**config.mk**
```make
export PLATFORM = ihp-sg13g2
export DESIGN_NAME = fast_fifo_drain
export DESIGN_NICKNAME = d
export VERILOG_FILES = /design/src/rtl/fast_fifo_drain.sv
export SDC_FILE = /design/constraint.sdc
export NUM_CORES = 1
export LEC_CHECK = 0
export ABC_AREA = 1
export BUFFER_PORTS_ARGS = -buffer_cell sg13g2_buf_4
export CAP_MARGIN = 20
export CORE_UTILIZATION = 58
export CTS_BUF_LIST = sg13g2_buf_8 sg13g2_buf_16
export CTS_CLUSTER_DIAMETER = 150
export DETAILED_ROUTE_END_ITERATION = 10
export GPL_TIMING_DRIVEN = 1
export PLACE_DENSITY = 0.92
export SETUP_SLACK_MARGIN = 0.5
export SYNTH_ARGS = -nofsm -noshare
export SYNTH_HDL_FRONTEND = slang
export SYNTH_SLANG_ARGS = --single-unit
```
**constraint.sdc**
```tcl
create_clock -name clk -period 1.45 [get_ports clk]
set_clock_uncertainty 0.15 [all_clocks]
set_input_delay 0.145 -clock clk [delete_from_list [all_inputs] [get_ports clk]]
set_output_delay 0.145 -clock clk [all_outputs]
set_load 0.005 [all_outputs]
```
**src/rtl/fast_fifo_drain.sv**
```systemverilog
// Consumer-side drain for FastFIFO: credit-limited read requests, in-flight tracking
// over the fixed read latency, and a small skid queue presented as a valid/ready stream.
module fast_fifo_drain #(
  parameter int WIDTH           = 20,
  parameter int READ_LATENCY    = 0,
  parameter int SKID_DEPTH_LOG2 = 2
) (
  input  logic             clk,
  input  logic             rst_n,
  input  logic             drainEnable,
  input  logic             fifoEmpty,
  output logic             fifoReadRequest,
  input  logic [WIDTH-1:0] fifoDataOut,
  input  logic             fifoDataOutValid,
  output logic [WIDTH-1:0] outData,
  output logic             outValid,
  input  logic             outReady,
  output logic             quiescent,
  output logic             protocolError
);

  localparam int SKID_ENTRIES = 1 << SKID_DEPTH_LOG2;
  localparam logic [SKID_DEPTH_LOG2:0] SKID_FULL = (SKID_DEPTH_LOG2+1)'(SKID_ENTRIES);

  localparam logic [1:0] RUN      = 2'd0;
  localparam logic [1:0] STOPPING = 2'd1;
  localparam logic [1:0] STOPPED  = 2'd2;

  generate
    if (SKID_ENTRIES < READ_LATENCY + 1 || READ_LATENCY > 8) begin : g_bad_cfg
      $error("fast_fifo_drain: skid queue too small for READ_LATENCY, or READ_LATENCY > 8");
    end
  endgenerate

  logic [WIDTH-1:0]           skid [SKID_ENTRIES];
  logic [SKID_DEPTH_LOG2-1:0] wr_ptr;
  logic [SKID_DEPTH_LOG2-1:0] rd_ptr;
  logic [SKID_DEPTH_LOG2:0]   skid_count;
  logic [1:0]                 state;
  logic [3:0]                 ignore_cnt;
  logic [3:0]                 pending;
  logic                       due;
  logic [7:0]                 credit_sum;
  logic                       credit_ok;
  logic                       pop;
  logic                       arrive;
  logic                       overflow;
  logic                       error_now;
  logic                       push;

  // One bit per issued request; the oldest bit marks the word that should return now.
  generate
    if (READ_LATENCY > 0) begin : g_pipe
      logic [READ_LATENCY-1:0] req_pipe;

      always_ff @(posedge clk or negedge rst_n) begin
        if (!rst_n) req_pipe <= '0;
        else        req_pipe <= (req_pipe << 1) | READ_LATENCY'(fifoReadRequest);
      end

      always_comb begin
        pending = '0;
        for (int i = 0; i < READ_LATENCY; i++) pending = pending + 4'(req_pipe[i]);
      end

      assign due = req_pipe[READ_LATENCY-1];
    end else begin : g_nopipe
      assign pending = '0;
      assign due     = fifoReadRequest;
    end
  endgenerate

  assign credit_sum      = 8'(skid_count) + 8'(pending);
  assign credit_ok       = credit_sum < 8'(SKID_ENTRIES);
  assign fifoReadRequest = rst_n && (state == RUN) && !fifoEmpty && credit_ok;

  assign outValid  = (skid_count != '0);
  assign outData   = skid[rd_ptr];
  assign pop       = outValid && outReady;
  assign quiescent = (pending == '0) && (skid_count == '0) && !fifoReadRequest;

  // Words still returning from before a reset are swallowed silently during ignore_cnt.
  assign arrive    = fifoDataOutValid && (ignore_cnt == '0);
  assign overflow  = (skid_count == SKID_FULL) && !pop;
  assign error_now = arrive && (!due || overflow);
  assign push      = arrive && !error_now;

  always_ff @(posedge clk or negedge rst_n) begin
    if (!rst_n) begin
      for (int i = 0; i < SKID_ENTRIES; i++) skid[i] <= '0;
      wr_ptr        <= '0;
      rd_ptr        <= '0;
      skid_count    <= '0;
      state         <= RUN;
      ignore_cnt    <= 4'(READ_LATENCY);
      protocolError <= 1'b0;
    end else begin
      if (ignore_cnt != '0) ignore_cnt <= ignore_cnt - 1'b1;

      if (push) begin
        skid[wr_ptr] <= fifoDataOut;
        wr_ptr       <= wr_ptr + 1'b1;
      end
      if (pop) rd_ptr <= rd_ptr + 1'b1;

      if (push && !pop)      skid_count <= skid_count + 1'b1;
      else if (pop && !push) skid_count <= skid_count - 1'b1;

      if (error_now) protocolError <= 1'b1;

      case (state)
        RUN:      if (!drainEnable) state <= STOPPING;
        STOPPING: if (drainEnable) state <= RUN;
                  else if (pending == '0) state <= STOPPED;
        STOPPED:  if (drainEnable) state <= RUN;
        default:  state <= RUN;
      endcase
    end
  end

endmodule

```
==> impl_metrics.prom, run 1 <==
# TYPE chip_impl_metric gauge
chip_impl_metric{name="width_of_the_die",unit="um"} 151
chip_impl_metric{name="pin_count_of_the_biggest_net_entering_global_routing",unit=""} 17
chip_impl_metric{name="cts.htree.levels",unit=""} 4
chip_impl_info{name="postSynth.topFlopCell",value="sg13g2_dfrbpq_1"} 1
chip_impl_info{name="stop_stage",value="global routing (5_1_grt)"} 1
chip_impl_metric{name="io_pins",unit=""} 50
chip_impl_metric{name="synth-seq-cells",unit=""} 94
chip_impl_metric{name="yosys.area.top_type_share",unit="%"} 58.7
chip_impl_metric{name="clockBufferDepth",unit=""} 2
chip_impl_metric{name="syn-num-nets",unit=""} 493
chip_impl_metric{name="dp.final_hpwl",unit="mm"} 10.8
chip_impl_info{name="netlist_top_cells_count",value="sg13g2_dfrbpq_1, sg13g2_nand2_1, sg13g2_a21oi_1"} 1
chip_impl_metric{name="ys_seq_area_share",unit="%"} 58.7
chip_impl_info{name="grt-worst-endpoint",value="skid_count[2]$_DFFE_PN0P_/D"} 1
chip_impl_info{name="worst-endpoint-pin-kind",value="register input"} 1
chip_impl_info{name="status",value="stopped before the end"} 1
chip_impl_metric{name="port-buffer-count",unit=""} 49
chip_impl_metric{name="die_h",unit="um"} 151
chip_impl_metric{name="cts_sinks",unit=""} 94
chip_impl_metric{name="grt_antenna_before_repair",unit=""} 0
chip_impl_metric{name="place.detailed.instances",unit=""} 550
chip_impl_metric{name="synth.lib_cells_used.distinct",unit=""} 23
chip_impl_info{name="synth_top_cells_by_area",value="sg13g2_dfrbpq_1, sg13g2_nand2_1, sg13g2_a21oi_1, sg13g2_o21ai_1, sg13g2_nor2_1"} 1
chip_impl_metric{name="cts_made_buffers",unit=""} 17
chip_impl_metric{name="post_synth_inst_count",unit=""} 467
chip_impl_info{name="synth.largest_area_cell",value="sg13g2_dfrbpq_1"} 1
chip_impl_info{name="library_cell_with_the_highest_instance_count_after_synthesis",value="sg13g2_dfrbpq_1"} 1
chip_impl_metric{name="place_congestion",unit=""} 0.498
chip_impl_info{name="cts-root-buf",value="sg13g2_buf_8"} 1
chip_impl_metric{name="avgSynthCellArea",unit="sq um"} 16.8
chip_impl_metric{name="number_of_cell_rows",unit=""} 30
chip_impl_metric{name="netlist_area",unit="sq mm"} 0.00784
chip_impl_info{name="error",value="[ERROR DPL-0033] detailed placement checks failed during check placement."} 1
chip_impl_metric{name="floorplan.initialDensity",unit="%"} 59.8
chip_impl_metric{name="synth-warning-count",unit=""} 1
## logic make-up after synthesis
group                  synth area share [%]
AND/OR/NAND/NOR                        15.6
AO/OA/AOI/OAI                          18.4
flip-flops                             58.7
buffers and inverters                  6.34
XOR/XNOR                              0.926
## per-stage QoR
step,cell area [sq um],worst slack (ns)
after floorplan,7940,0.162
after global placement,8880,0.0859
after detailed placement,8880,0.0491
after CTS,11400,0.0930
## timing repair
action,CTS
endpoints found under the setup margin,111
pin swaps,23
gates resized for setup,170
hold buffers,21
hold endpoints to repair,84
setup buffers,29
==> run 2: changes to the inputs <==
==> config.mk (replaced) <==
export PLATFORM = ihp-sg13g2
export DESIGN_NAME = fast_fifo_drain
export DESIGN_NICKNAME = d
export VERILOG_FILES = /design/src/rtl/fast_fifo_drain.sv
export SDC_FILE = /design/constraint.sdc
export NUM_CORES = 1
export LEC_CHECK = 0
export ABC_AREA = 1
export BUFFER_PORTS_ARGS = -buffer_cell sg13g2_buf_4
export CAP_MARGIN = 20
export CORE_UTILIZATION = 40
export DETAILED_ROUTE_END_ITERATION = 10
export GPL_TIMING_DRIVEN = 1
export PLACE_DENSITY_LB_ADDON = 0.15
export SYNTH_ARGS = -nofsm -noshare
export SYNTH_HDL_FRONTEND = slang
export SYNTH_SLANG_ARGS = --single-unit
==> run 2 against run 1 <==
The flow now finishes, with violations (fanout limit); synthesized cell count is the same; area after synthesis is the same.
==> impl_metrics.prom, run 2 <==
# TYPE chip_impl_metric gauge
chip_impl_metric{name="width_of_the_die",unit="um"} 175
chip_impl_metric{name="num-nets-final",unit=""} 625
chip_impl_metric{name="antenna-diode-count",unit=""} 0
chip_impl_info{name="status",value="complete, but fails checks"} 1
chip_impl_metric{name="grt.metal4_usage",unit="%"} 0
chip_impl_metric{name="fillers",unit=""} 1049
chip_impl_metric{name="die_h",unit="um"} 175
chip_impl_metric{name="grt_util_metal3",unit="%"} 11.1
chip_impl_metric{name="worstSkewPairLatency",unit="ns"} 0.29
chip_impl_metric{name="post_drt_via_cell_ratio",unit=""} 5.84
chip_impl_metric{name="timing.final.setup_violations",unit=""} 0
chip_impl_metric{name="clkTransAtPathRegs",unit="ns"} 0.03
chip_impl_metric{name="grt.metal2_usage",unit="%"} 16.0
chip_impl_metric{name="largest_stage_delay_on_the_critical_path",unit="ns"} 0.18
chip_impl_info{name="rsz0062_at_grt",value="yes"} 1
chip_impl_metric{name="area_growth",unit="%"} 30.3
chip_impl_metric{name="total_power",unit="uW"} 10600
chip_impl_metric{name="hold_slack",unit="ns"} 0.110
chip_impl_info{name="top_usage_layer",value="Metal2"} 1
chip_impl_info{name="crit_path_end",value="skid[76]"} 1
chip_impl_metric{name="post-route-drc-count",unit=""} 0
chip_impl_metric{name="grt_overflow_total",unit=""} 0
chip_impl_metric{name="power.density",unit="mW/mm^2"} 1040
chip_impl_metric{name="tapcell.inserted",unit=""} 0
chip_impl_metric{name="port-buffer-count",unit=""} 49
chip_impl_metric{name="drt-wirelength-per-cell",unit="um"} 24.5
chip_impl_metric{name="data_required_critical_path",unit="ns"} 1.46
chip_impl_metric{name="post_route_cells_drive_above_1_share",unit="%"} 23.2
chip_impl_info{name="worst_setup_path_startpoint",value="ignore_cnt[1]"} 1
chip_impl_info{name="hold_class",value="primary input to flip-flop"} 1
chip_impl_metric{name="avgSynthCellArea",unit="sq um"} 16.8
chip_impl_metric{name="pin_count_of_the_biggest_net_entering_global_routing",unit=""} 17
chip_impl_metric{name="track_usage",unit="%"} 6.65
chip_impl_metric{name="netlist_area",unit="sq mm"} 0.00784
chip_impl_metric{name="cts_made_buffers",unit=""} 17
chip_impl_info{name="crit_slowest_cell",value="sg13g2_dfrbpq_2"} 1
chip_impl_metric{name="ir_worst_vdd",unit="mV"} 16.7
chip_impl_metric{name="post_synth_inst_count",unit=""} 467
chip_impl_metric{name="number_of_global_route_vias_before_repair",unit=""} 3676
chip_impl_info{name="postSynth.topFlopCell",value="sg13g2_dfrbpq_1"} 1
chip_impl_metric{name="max_freq",unit="MHz"} 729
chip_impl_info{name="failing_checks",value="fanout limit"} 1
chip_impl_metric{name="layout.core_utilization",unit="%"} 53.8
chip_impl_info{name="synth_top_cells_by_area",value="sg13g2_dfrbpq_1, sg13g2_nand2_1, sg13g2_a21oi_1, sg13g2_o21ai_1, sg13g2_nor2_1"} 1
chip_impl_metric{name="max-cap-violations",unit=""} 0
chip_impl_metric{name="final.period_utilization",unit="%"} 94.6
chip_impl_metric{name="max_ffs_per_register",unit=""} 80
chip_impl_metric{name="reg2reg_depth",unit=""} 9
chip_impl_metric{name="tns",unit="ns"} 0
chip_impl_info{name="setup.worst_path.start_class",value="flip-flop"} 1
chip_impl_metric{name="min_period",unit="ns"} 1.37
chip_impl_metric{name="synth.lib_cells_used.distinct",unit=""} 23
chip_impl_info{name="max_flop_register",value="skid"} 1
chip_impl_info{name="netlist_top_cells_count",value="sg13g2_dfrbpq_1, sg13g2_nand2_1, sg13g2_a21oi_1"} 1
chip_impl_metric{name="antenna_left",unit=""} 0
chip_impl_metric{name="drv_fanout",unit=""} 1
chip_impl_metric{name="critPathMaxFanout",unit=""} 8
chip_impl_metric{name="cts_sinks",unit=""} 94
chip_impl_metric{name="max_slew_margin",unit="%"} 90.0
chip_impl_info{name="biggestRegsByFlops",value="skid x80, ignore_cnt x4, skid_count x3"} 1
chip_impl_metric{name="setup.reg_to_reg.worst_slack",unit="ns"} 0.08
chip_impl_metric{name="syn-num-nets",unit=""} 493
chip_impl_metric{name="drtPass1Iterations",unit=""} 4
chip_impl_metric{name="place.detailed.instances",unit=""} 550
chip_impl_info{name="cts-root-buf",value="sg13g2_buf_8"} 1
chip_impl_metric{name="dp.final_hpwl",unit="mm"} 10.9
chip_impl_metric{name="ys_seq_area_share",unit="%"} 58.7
chip_impl_metric{name="floorplan.initialDensity",unit="%"} 41.2
chip_impl_metric{name="critPathArrivalTime",unit="ns"} 1.38
chip_impl_info{name="critical_path_class",value="flip-flop to flip-flop"} 1
chip_impl_metric{name="io_pins",unit=""} 50
chip_impl_metric{name="detail_route.wirelength",unit="mm"} 14.7
chip_impl_metric{name="instances_no_fill",unit=""} 599
chip_impl_metric{name="finalMaxSlewViolations",unit=""} 0
chip_impl_metric{name="die_area",unit="sq mm"} 0.0306
chip_impl_info{name="cp-end-kind",value="flip-flop"} 1
chip_impl_metric{name="grt_first_pass_wirelength",unit="mm"} 23.5
chip_impl_metric{name="place_congestion",unit=""} 0.490
chip_impl_metric{name="cts.htree.levels",unit=""} 4
chip_impl_info{name="synth.largest_area_cell",value="sg13g2_dfrbpq_1"} 1
chip_impl_info{name="library_cell_with_the_highest_instance_count_after_synthesis",value="sg13g2_dfrbpq_1"} 1
chip_impl_metric{name="grt_antenna_before_repair",unit=""} 0
chip_impl_metric{name="coreArea",unit="sq mm"} 0.0190
chip_impl_metric{name="synth-warning-count",unit=""} 1
chip_impl_metric{name="synth-seq-cells",unit=""} 94
chip_impl_info{name="timing.rr.end",value="skid[76]"} 1
chip_impl_metric{name="yosys.area.top_type_share",unit="%"} 58.7
chip_impl_metric{name="drtIter0Drc",unit=""} 104
chip_impl_metric{name="report.final.hold_viol_count",unit=""} 0
chip_impl_metric{name="number_of_cell_rows",unit=""} 36
chip_impl_metric{name="clockBufferDepth",unit=""} 2
chip_impl_metric{name="timing_worst_slew_pin_value",unit="ns"} 0.250
chip_impl_metric{name="power.static_leakage",unit="uW"} 0.627
chip_impl_info{name="crit_chain",value="nor2_2 > nand3_1 > nor2b_2 > nand2_2 > inv_2 > nand3_1 > buf_1 > buf_2 > o21ai_1"} 1
chip_impl_info{name="cts_tree",value="built"} 1
chip_impl_info{name="most-common-layout-cells",value="sg13g2_nand2_1, sg13g2_dfrbpq_1, sg13g2_a21oi_1, sg13g2_buf_4, sg13g2_nor2_1"} 1
chip_impl_info{name="critical_path.most_common_cell",value="sg13g2_nand3_1"} 1
chip_impl_metric{name="route.vias.total",unit=""} 3496
chip_impl_info{name="r2r-start",value="ignore_cnt[1]"} 1
## run 2: cell families after synthesis
logic type	synth area share, %
xor gates and xnor gates	0.926
DFF	58.7
AOI/OAI and AO/OA	18.4
and+or+nand+nor	15.6
buffers and inverters	6.34
## run 2: where the power goes
part,internal (uW),switching (uW)
Clock,1650,789
Combinational,1330,1300
Sequential,5160,412
Total,8150,2500
## run 2: worst min-delay path by stage
stage | from | end | depth (start not counted)
after floorplan | drainEnable | state[0] | 1
after global placement | state[0] | state[1] | 1
after detailed placement | state[0] | state[1] | 1
after CTS | fifoDataOutValid | protocolError | 5
after global routing | fifoDataOutValid | wr_ptr[0] | 5
final | fifoDataOutValid | wr_ptr[0] | 5
## run 2: metal layers
metal,wire (um),vias up
Metal1,-,1886
Metal2,7680,1598
Metal3,6900,12
Metal4,77,0
Metal5,0,-
## run 2: cell type report
cell class | count | area, sq um | share of cell area, %
sequential | 94 | 4610 | 45.1
multi-input combinational | 308 | 2740 | 26.8
timing repair buffer | 144 | 1910 | 18.6
clock buffer | 17 | 749 | 7.33
inverter | 34 | 198 | 1.94
clock inverter | 2 | 10.9 | 0.107
## run 2: timing repair
action | 4_1_cts | 5_1_grt
pin swaps | 0 | 8
hold buffers | 23 | 0
gates resized for setup | 6 | 33
endpoints found under the setup margin | 18 | 82
setup buffers | 0 | 7
gates cloned | 0 | 0
hold endpoints to repair | 84 | 0
## run 2: worst max-delay path: cells and delay by family (launching register included)
family | cells | cell delay (ns)
DFF | 1 | 0.18
and+or+nand+nor | 5 | 0.47
buffers and inverters | 3 | 0.31
AOI/OAI and AO/OA | 1 | 0.11
## run 2: stage by stage
stage | setup WS, ns | instance area [sq um]
after CTS | -0.000789 | 10000
after detailed placement | 0.0670 | 8860
final | 0.0789 | 10200
after floorplan | 0.159 | 7840
after global placement | 0.130 | 8860
after global routing | -0.0362 | 10200
No activity file was read; power rests on OpenSTA's default activity.
==> run 3: changes to the inputs <==
--- a/config.mk
+++ b/config.mk
@@ -6,12 +6,14 @@
 export NUM_CORES = 1
 export LEC_CHECK = 0
 export ABC_AREA = 1
+export ABC_CLOCK_PERIOD_IN_PS = 1450
 export BUFFER_PORTS_ARGS = -buffer_cell sg13g2_buf_4
 export CAP_MARGIN = 20
 export CORE_UTILIZATION = 40
 export DETAILED_ROUTE_END_ITERATION = 10
 export GPL_TIMING_DRIVEN = 1
-export PLACE_DENSITY_LB_ADDON = 0.15
+export PLACE_DENSITY = 0.62
+export SKIP_LAST_GASP = 1
 export SYNTH_ARGS = -nofsm -noshare
 export SYNTH_HDL_FRONTEND = slang
 export SYNTH_SLANG_ARGS = --single-unit
==> run 3 against run 2 <==
The run still ends with fanout limit unresolved; sequential cell count is the same; clock power about the same; maximum frequency is 2.0% lower; die area stayed put; clock-buffer cell count did not move; largest cell class unchanged; sequential share of layout area fell by 0.65 points; highest routed layer is now Metal5; first-iteration DRC count rose by 1.9%; critical path type unchanged.
==> impl_metrics.prom, run 3 (same netlist as run 2, synthesis figures left out) <==
# TYPE chip_impl_metric gauge
chip_impl_info{name="status",value="complete, but fails checks"} 1
chip_impl_info{name="failing_checks",value="fanout limit"} 1
chip_impl_metric{name="grt_antenna_before_repair",unit=""} 0
chip_impl_metric{name="io_pins",unit=""} 50
chip_impl_info{name="hold_class",value="primary input to asynchronous set/reset pin"} 1
chip_impl_metric{name="max_slew_margin",unit="%"} 90.4
chip_impl_metric{name="power.static_leakage",unit="uW"} 0.621
chip_impl_metric{name="grt_first_pass_wirelength",unit="mm"} 23.5
chip_impl_metric{name="width_of_the_die",unit="um"} 175
chip_impl_metric{name="grt_overflow_total",unit=""} 0
chip_impl_metric{name="clockBufferDepth",unit=""} 2
chip_impl_metric{name="power.density",unit="mW/mm^2"} 1030
chip_impl_metric{name="drtIter0Drc",unit=""} 106
chip_impl_metric{name="final.period_utilization",unit="%"} 96.5
chip_impl_metric{name="die_area",unit="sq mm"} 0.0306
chip_impl_metric{name="finalMaxSlewViolations",unit=""} 0
chip_impl_metric{name="critPathArrivalTime",unit="ns"} 1.42
chip_impl_metric{name="area_growth",unit="%"} 32.2
chip_impl_metric{name="grt.metal2_usage",unit="%"} 17.0
chip_impl_info{name="critical_path_class",value="flip-flop to flip-flop"} 1
chip_impl_metric{name="report.final.hold_viol_count",unit=""} 0
chip_impl_metric{name="detail_route.wirelength",unit="mm"} 14.7
chip_impl_metric{name="number_of_cell_rows",unit=""} 36
chip_impl_metric{name="grt.metal4_usage",unit="%"} 0
chip_impl_metric{name="place_congestion",unit=""} 0.475
chip_impl_metric{name="drv_fanout",unit=""} 1
chip_impl_metric{name="tns",unit="ns"} 0
chip_impl_metric{name="ir_worst_vdd",unit="mV"} 20.6
chip_impl_metric{name="min_period",unit="ns"} 1.40
chip_impl_metric{name="cts_sinks",unit=""} 94
chip_impl_metric{name="cts.htree.levels",unit=""} 4
chip_impl_metric{name="dp_worst_setup_slack",unit="ns"} 0.0259
chip_impl_metric{name="worstSkewPairLatency",unit="ns"} 0.29
chip_impl_metric{name="max_freq",unit="MHz"} 715
chip_impl_metric{name="critPathMaxFanout",unit=""} 8
chip_impl_metric{name="total_power",unit="uW"} 10700
chip_impl_info{name="most-common-layout-cells",value="sg13g2_nand2_1, sg13g2_dfrbpq_1, sg13g2_buf_4, sg13g2_a21oi_1, sg13g2_buf_1"} 1
chip_impl_metric{name="coreArea",unit="sq mm"} 0.0190
chip_impl_metric{name="pin_count_of_the_biggest_net_entering_global_routing",unit=""} 17
chip_impl_metric{name="data_required_critical_path",unit="ns"} 1.47
chip_impl_metric{name="max-cap-violations",unit=""} 0
chip_impl_info{name="setup.worst_path.start_class",value="flip-flop"} 1
chip_impl_metric{name="antenna-diode-count",unit=""} 0
chip_impl_info{name="max_flop_register",value="skid"} 1
chip_impl_metric{name="timing.final.setup_violations",unit=""} 0
chip_impl_metric{name="post_route_cells_drive_above_1_share",unit="%"} 24.7
chip_impl_metric{name="tapcell.inserted",unit=""} 0
chip_impl_metric{name="post-route-drc-count",unit=""} 0
chip_impl_metric{name="grt_util_metal3",unit="%"} 10.1
chip_impl_info{name="biggestRegsByFlops",value="skid x80, ignore_cnt x4, skid_count x3"} 1
chip_impl_metric{name="post_drt_via_cell_ratio",unit=""} 5.84
chip_impl_info{name="rsz0062_at_grt",value="yes"} 1
chip_impl_metric{name="track_usage",unit="%"} 6.59
chip_impl_metric{name="die_h",unit="um"} 175
chip_impl_metric{name="clkTransAtPathRegs",unit="ns"} 0.03
chip_impl_metric{name="max_ffs_per_register",unit=""} 80
chip_impl_metric{name="timing_worst_slew_pin_value",unit="ns"} 0.241
chip_impl_metric{name="dp.final_hpwl",unit="mm"} 10.8
chip_impl_metric{name="number_of_global_route_vias_before_repair",unit=""} 3735
chip_impl_info{name="cts_tree",value="built"} 1
chip_impl_metric{name="reg2reg_depth",unit=""} 9
chip_impl_metric{name="final.setup.worst_slack",unit="ns"} 0.0505
chip_impl_metric{name="floorplan.initialDensity",unit="%"} 41.2
chip_impl_metric{name="fillers",unit=""} 1044
chip_impl_metric{name="route.vias.total",unit=""} 3575
chip_impl_metric{name="num-nets-final",unit=""} 638
chip_impl_metric{name="antenna_left",unit=""} 0
chip_impl_info{name="cp-end-kind",value="flip-flop"} 1
chip_impl_metric{name="drtPass1Iterations",unit=""} 4
chip_impl_info{name="cts-root-buf",value="sg13g2_buf_8"} 1
chip_impl_metric{name="cts_made_buffers",unit=""} 17
chip_impl_metric{name="port-buffer-count",unit=""} 49
chip_impl_info{name="top_usage_layer",value="Metal2"} 1
chip_impl_metric{name="drt-wirelength-per-cell",unit="um"} 24.0
-- run 3: changes by cell type in the layout (fill, tap and decap cells not counted), sizes merged --
| cell | before | now |
|---|---|---|
| dlygate4sd2 | 1 | 0 |
| buf | 138 | 152 |
-- run 3: area by class of cell --
class / instances / area, sq um / area share, %
clock inverter: 2 / 10.9 / 0.105
timing repair buffer: 157 / 2000 / 19.3
multi-input combinational: 308 / 2800 / 27.0
sequential: 94 / 4610 / 44.5
inverter: 34 / 192 / 1.86
clock buffer: 17 / 749 / 7.23
-- run 3: layer usage --
metal / wire [um] / vias up
Metal5: 2 / -
Metal4: 176 / 2
Metal3: 6220 / 35
Metal2: 8250 / 1623
Metal1: - / 1915
-- run 3: critical path: stages (launching register included) --
cell and delay [ns]:
sg13g2_dfrbpq_2 0.19, sg13g2_nor2_2 0.06, sg13g2_nand3_1 0.12, sg13g2_nor2b_2 0.09, sg13g2_nand2_2 0.13, sg13g2_nor3_2 0.21
sg13g2_buf_8 0.15, sg13g2_buf_1 0.08, sg13g2_nor2_1 0.04, sg13g2_a21oi_1 0.06
-- run 3: power breakdown --
group,switching [uW],internal (uW)
combinational,1340,1380
clock,756,1650
sequential,424,5160
-- run 3: worst paths after layout --
path                                  start            end  slack (ns)
max                           ignore_cnt[0]        skid[8]        0.05
min                                   rst_n       skid[10]        0.05
max reg2reg                   ignore_cnt[0]        skid[8]        0.05
min reg2reg                        state[0]       state[1]        0.12
max in group asynchronous             rst_n        skid[4]        0.33
min in group clk           fifoDataOutValid  protocolError        0.05
-- run 3: stage by stage --
stage / utilization [%] / hold WS [ns] / cell area [sq um] / std cells
after floorplan: - / 0.0509 / 7840 / 467
after global placement: 46.7 / 0.103 / 8880 / 556
after detailed placement: 46.7 / 0.117 / 8880 / 556
after CTS: 52.8 / 0.0256 / 10000 / 597
after global routing: 54.5 / 0.0552 / 10400 / 612
final: 54.5 / 0.0516 / 10400 / 612
-- run 3: what timing repair did --
item,4_1_cts,5_1_grt
hold endpoints to repair,83,0
hold buffers,22,0
pin swaps,0,4
setup endpoints to repair,17,82
setup buffers,0,16
gates resized for setup,10,43
==> run 4: changes to the inputs <==
--- a/config.mk
+++ b/config.mk
@@ -5,7 +5,6 @@
 export SDC_FILE = /design/constraint.sdc
 export NUM_CORES = 1
 export LEC_CHECK = 0
-export ABC_AREA = 1
 export ABC_CLOCK_PERIOD_IN_PS = 1450
 export BUFFER_PORTS_ARGS = -buffer_cell sg13g2_buf_4
 export CAP_MARGIN = 20
==> run 4 against run 3 <==
The flow still finishes with violations (fanout limit); worst hold slack worse by 0.021 ns; maximum frequency up 0.14%; sequential cell count unchanged; first-iteration DRC count unchanged; register-to-register slack about the same; combinational power down 9.2%; area after synthesis down 4.2%; global-route usage down 0.76 points; synthesized cell count down 44%; clock-buffer cell count unchanged; via count down 31%; critical path type unchanged; critical endpoint is now skid[75]; largest power group unchanged.
==> impl_metrics.prom, run 4 <==
# TYPE chip_impl_metric gauge
chip_impl_info{name="status",value="complete, but fails checks"} 1
chip_impl_info{name="failing_checks",value="fanout limit"} 1
chip_impl_metric{name="detailroute.wirelength.metal3",unit="mm"} 5.34
chip_impl_metric{name="route.vias.total",unit=""} 2474
chip_impl_metric{name="track_usage",unit="%"} 5.83
chip_impl_info{name="most-common-layout-cells",value="sg13g2_dfrbpq_1, sg13g2_mux2_1, sg13g2_buf_4, sg13g2_buf_1, sg13g2_buf_8"} 1
chip_impl_metric{name="tapcell.inserted",unit=""} 0
chip_impl_metric{name="max_slew_margin",unit="%"} 90.6
chip_impl_metric{name="final.period_utilization",unit="%"} 96.4
chip_impl_info{name="hold_class",value="primary input to flip-flop"} 1
chip_impl_metric{name="max_freq",unit="MHz"} 716
chip_impl_metric{name="area_growth",unit="%"} 26.1
chip_impl_metric{name="cts_sinks",unit=""} 94
chip_impl_metric{name="width_of_the_die",unit="um"} 172
chip_impl_info{name="biggestRegsByFlops",value="skid x80, ignore_cnt x4, skid_count x3"} 1
chip_impl_metric{name="critPathArrivalTime",unit="ns"} 1.47
chip_impl_metric{name="pin_count_of_the_biggest_net_entering_global_routing",unit=""} 17
chip_impl_info{name="max_flop_register",value="skid"} 1
chip_impl_metric{name="floorplan.initialDensity",unit="%"} 41.7
chip_impl_metric{name="wirelength_metal2",unit="mm"} 6.64
chip_impl_metric{name="detail_route.wirelength",unit="mm"} 12.1
chip_impl_metric{name="grt_antenna_before_repair",unit=""} 0
chip_impl_metric{name="port-buffer-count",unit=""} 49
chip_impl_metric{name="cts_made_buffers",unit=""} 17
chip_impl_metric{name="post_drt_via_cell_ratio",unit=""} 6.31
chip_impl_metric{name="max_ffs_per_register",unit=""} 80
chip_impl_metric{name="number_of_global_route_vias_before_repair",unit=""} 2865
chip_impl_metric{name="clockBufferDepth",unit=""} 2
chip_impl_metric{name="num-nets-final",unit=""} 418
chip_impl_metric{name="post_route_cells_drive_above_1_share",unit="%"} 24.7
chip_impl_metric{name="power.density",unit="mW/mm^2"} 965
chip_impl_metric{name="synth-warning-count",unit=""} 1
chip_impl_metric{name="synth.lib_cells_used.distinct",unit=""} 27
chip_impl_info{name="setup.worst_path.start_class",value="flip-flop"} 1
chip_impl_metric{name="min_period",unit="ns"} 1.40
chip_impl_metric{name="place.detailed.instances",unit=""} 340
chip_impl_metric{name="drtPass1Iterations",unit=""} 4
chip_impl_metric{name="grt_first_pass_wirelength",unit="mm"} 19.0
chip_impl_metric{name="avgSynthCellArea",unit="sq um"} 28.7
chip_impl_metric{name="coreArea",unit="sq mm"} 0.0180
chip_impl_metric{name="finalMaxSlewViolations",unit=""} 0
chip_impl_info{name="netlist_top_cells_count",value="sg13g2_dfrbpq_1, sg13g2_mux2_1, sg13g2_mux4_1"} 1
chip_impl_info{name="cts_tree",value="built"} 1
chip_impl_metric{name="instances_no_fill",unit=""} 392
chip_impl_info{name="synth_top_cells_by_area",value="sg13g2_dfrbpq_1, sg13g2_mux2_1, sg13g2_mux4_1, sg13g2_xnor2_1, sg13g2_buf_2"} 1
chip_impl_info{name="cp-end-kind",value="flip-flop"} 1
chip_impl_metric{name="antenna-diode-count",unit=""} 0
chip_impl_metric{name="drt-wirelength-per-cell",unit="um"} 30.9
chip_impl_info{name="synth.largest_area_cell",value="sg13g2_dfrbpq_1"} 1
chip_impl_metric{name="layout.core_utilization",unit="%"} 52.5
chip_impl_metric{name="routed-wl-metal4",unit="um"} 144
chip_impl_metric{name="netlist_area",unit="sq mm"} 0.00751
chip_impl_info{name="library_cell_with_the_highest_instance_count_after_synthesis",value="sg13g2_dfrbpq_1"} 1
chip_impl_metric{name="number_of_cell_rows",unit=""} 35
chip_impl_metric{name="grt_overflow_total",unit=""} 0
chip_impl_metric{name="drv_fanout",unit=""} 1
chip_impl_metric{name="post-route-drc-count",unit=""} 0
chip_impl_metric{name="die_h",unit="um"} 172
chip_impl_metric{name="timing_worst_slew_pin_value",unit="ns"} 0.236
chip_impl_metric{name="report.final.hold_viol_count",unit=""} 0
chip_impl_metric{name="synth-seq-cells",unit=""} 94
chip_impl_metric{name="antenna_left",unit=""} 0
chip_impl_metric{name="place_congestion",unit=""} 0.476
chip_impl_info{name="critical_path_class",value="flip-flop to flip-flop"} 1
chip_impl_metric{name="data_required_critical_path",unit="ns"} 1.52
chip_impl_metric{name="io_pins",unit=""} 50
chip_impl_metric{name="post_synth_inst_count",unit=""} 262
chip_impl_metric{name="die_area",unit="sq mm"} 0.0296
chip_impl_metric{name="syn-num-nets",unit=""} 288
chip_impl_metric{name="yosys.area.top_type_share",unit="%"} 61.3
chip_impl_info{name="rsz0062_at_grt",value="yes"} 1
chip_impl_metric{name="dp.final_hpwl",unit="mm"} 8.77
chip_impl_metric{name="max-cap-violations",unit=""} 0
chip_impl_info{name="layout_commonest_cell",value="sg13g2_dfrbpq_1"} 1
chip_impl_metric{name="timing.final.setup_violations",unit=""} 0
chip_impl_info{name="cts-root-buf",value="sg13g2_buf_4"} 1
chip_impl_metric{name="ir_worst_vdd",unit="mV"} 5.55
chip_impl_metric{name="cts.htree.levels",unit=""} 4
chip_impl_metric{name="critPathMaxFanout",unit=""} 7
chip_impl_info{name="postSynth.topFlopCell",value="sg13g2_dfrbpq_1"} 1
chip_impl_metric{name="power.static_leakage",unit="uW"} 0.619
chip_impl_metric{name="worstSkewPairLatency",unit="ns"} 0.34
chip_impl_metric{name="clkTransAtPathRegs",unit="ns"} 0.04
chip_impl_metric{name="ys_seq_area_share",unit="%"} 61.3
chip_impl_metric{name="drtIter0Drc",unit=""} 106
chip_impl_metric{name="total_power",unit="uW"} 9140
run 4: final cells by class:
class | count | area (sq um)
fill | 905 | 8560
clock buffer | 17 | 392
timing repair buffer | 127 | 1690
clock inverter | 2 | 10.9
multi-input combinational | 144 | 2730
sequential | 94 | 4610
inverter | 8 | 43.5
run 4: what timing repair did:
action | 4_1_cts | 5_1_grt
setup buffers | 0 | 10
gates resized for setup | 3 | 10
setup endpoints to repair | 37 | 75
endpoints found under the hold margin | 88 | 0
hold buffers | 23 | 0
pin swaps | 0 | 3
gates cloned | 0 | 0
run 4: routing by layer:
layer / vias to the layer above / global-route usage (%) / part of all wire (%)
Metal1: 1312 / - / -
Metal2: 1136 / 14.3 / 55
Metal3: 26 / 9.47 / 44
Metal4: 0 / 0 / 1.2
Metal5: - / 0 / 0
run 4: stage by stage:
stage | area, sq um | setup TNS (ns) | setup WS, ns | hold WS (ns)
2_1_floorplan | 7510 | 0 | 0.144 | 0.0497
6_report | 9470 | 0 | 0.0525 | 0.0311
3_3_place_gp | 8550 | 0 | 0.0285 | 0.118
5_1_grt | 9470 | -0.661 | -0.0350 | 0.0241
4_1_cts | 9340 | 0 | 0.0306 | 0.0208
3_5_place_dp | 8550 | 0 | 0.00492 | 0.125
run 4: worst max-delay path: stages (launching register included):
cell and delay [ns]:
sg13g2_dfrbpq_1 0.18, sg13g2_nor4_2 0.17, sg13g2_nand4_1 0.14, sg13g2_buf_2 0.13, sg13g2_nand3b_1 0.15, sg13g2_buf_2 0.13, sg13g2_buf_8 0.09, sg13g2_mux2_1 0.13
run 4: path summary, 6_finish.rpt:
| kind | from | end | slack (ns) | depth (start not counted) |
|---|---|---|---|---|
| hold / removal | fifoEmpty | skid_count[2] | 0.03 | 5 |
| max in group asynchronous | rst_n | skid[30] | 0.56 | 4 |
| hold reg to reg | state[0] | state[0] | 0.13 | 1 |
| setup reg to reg | ignore_cnt[1] | skid[75] | 0.05 | 7 |
| min in group asynchronous | rst_n | skid[61] | 0.05 | 2 |
| setup / recovery | ignore_cnt[1] | skid[75] | 0.05 | 7 |
run 4: logic make-up (layout without fill, tap and decap cells):
family,after synthesis,count (layout),share of synthesized area [%]
xor+xnor,6,6,1.16
mux,102,102,29.9
buf+inv,24,154,2.58
compound gates,5,5,0.748
simple gates,31,31,4.27
flops,94,94,61.3
run 4: where the power goes:
group          internal (uW)  switching [uW]  total (uW)
clock                    837             623        1460
combinational           1750             712        2470
sequential              4850             361        5210
total                   7440            1690        9140
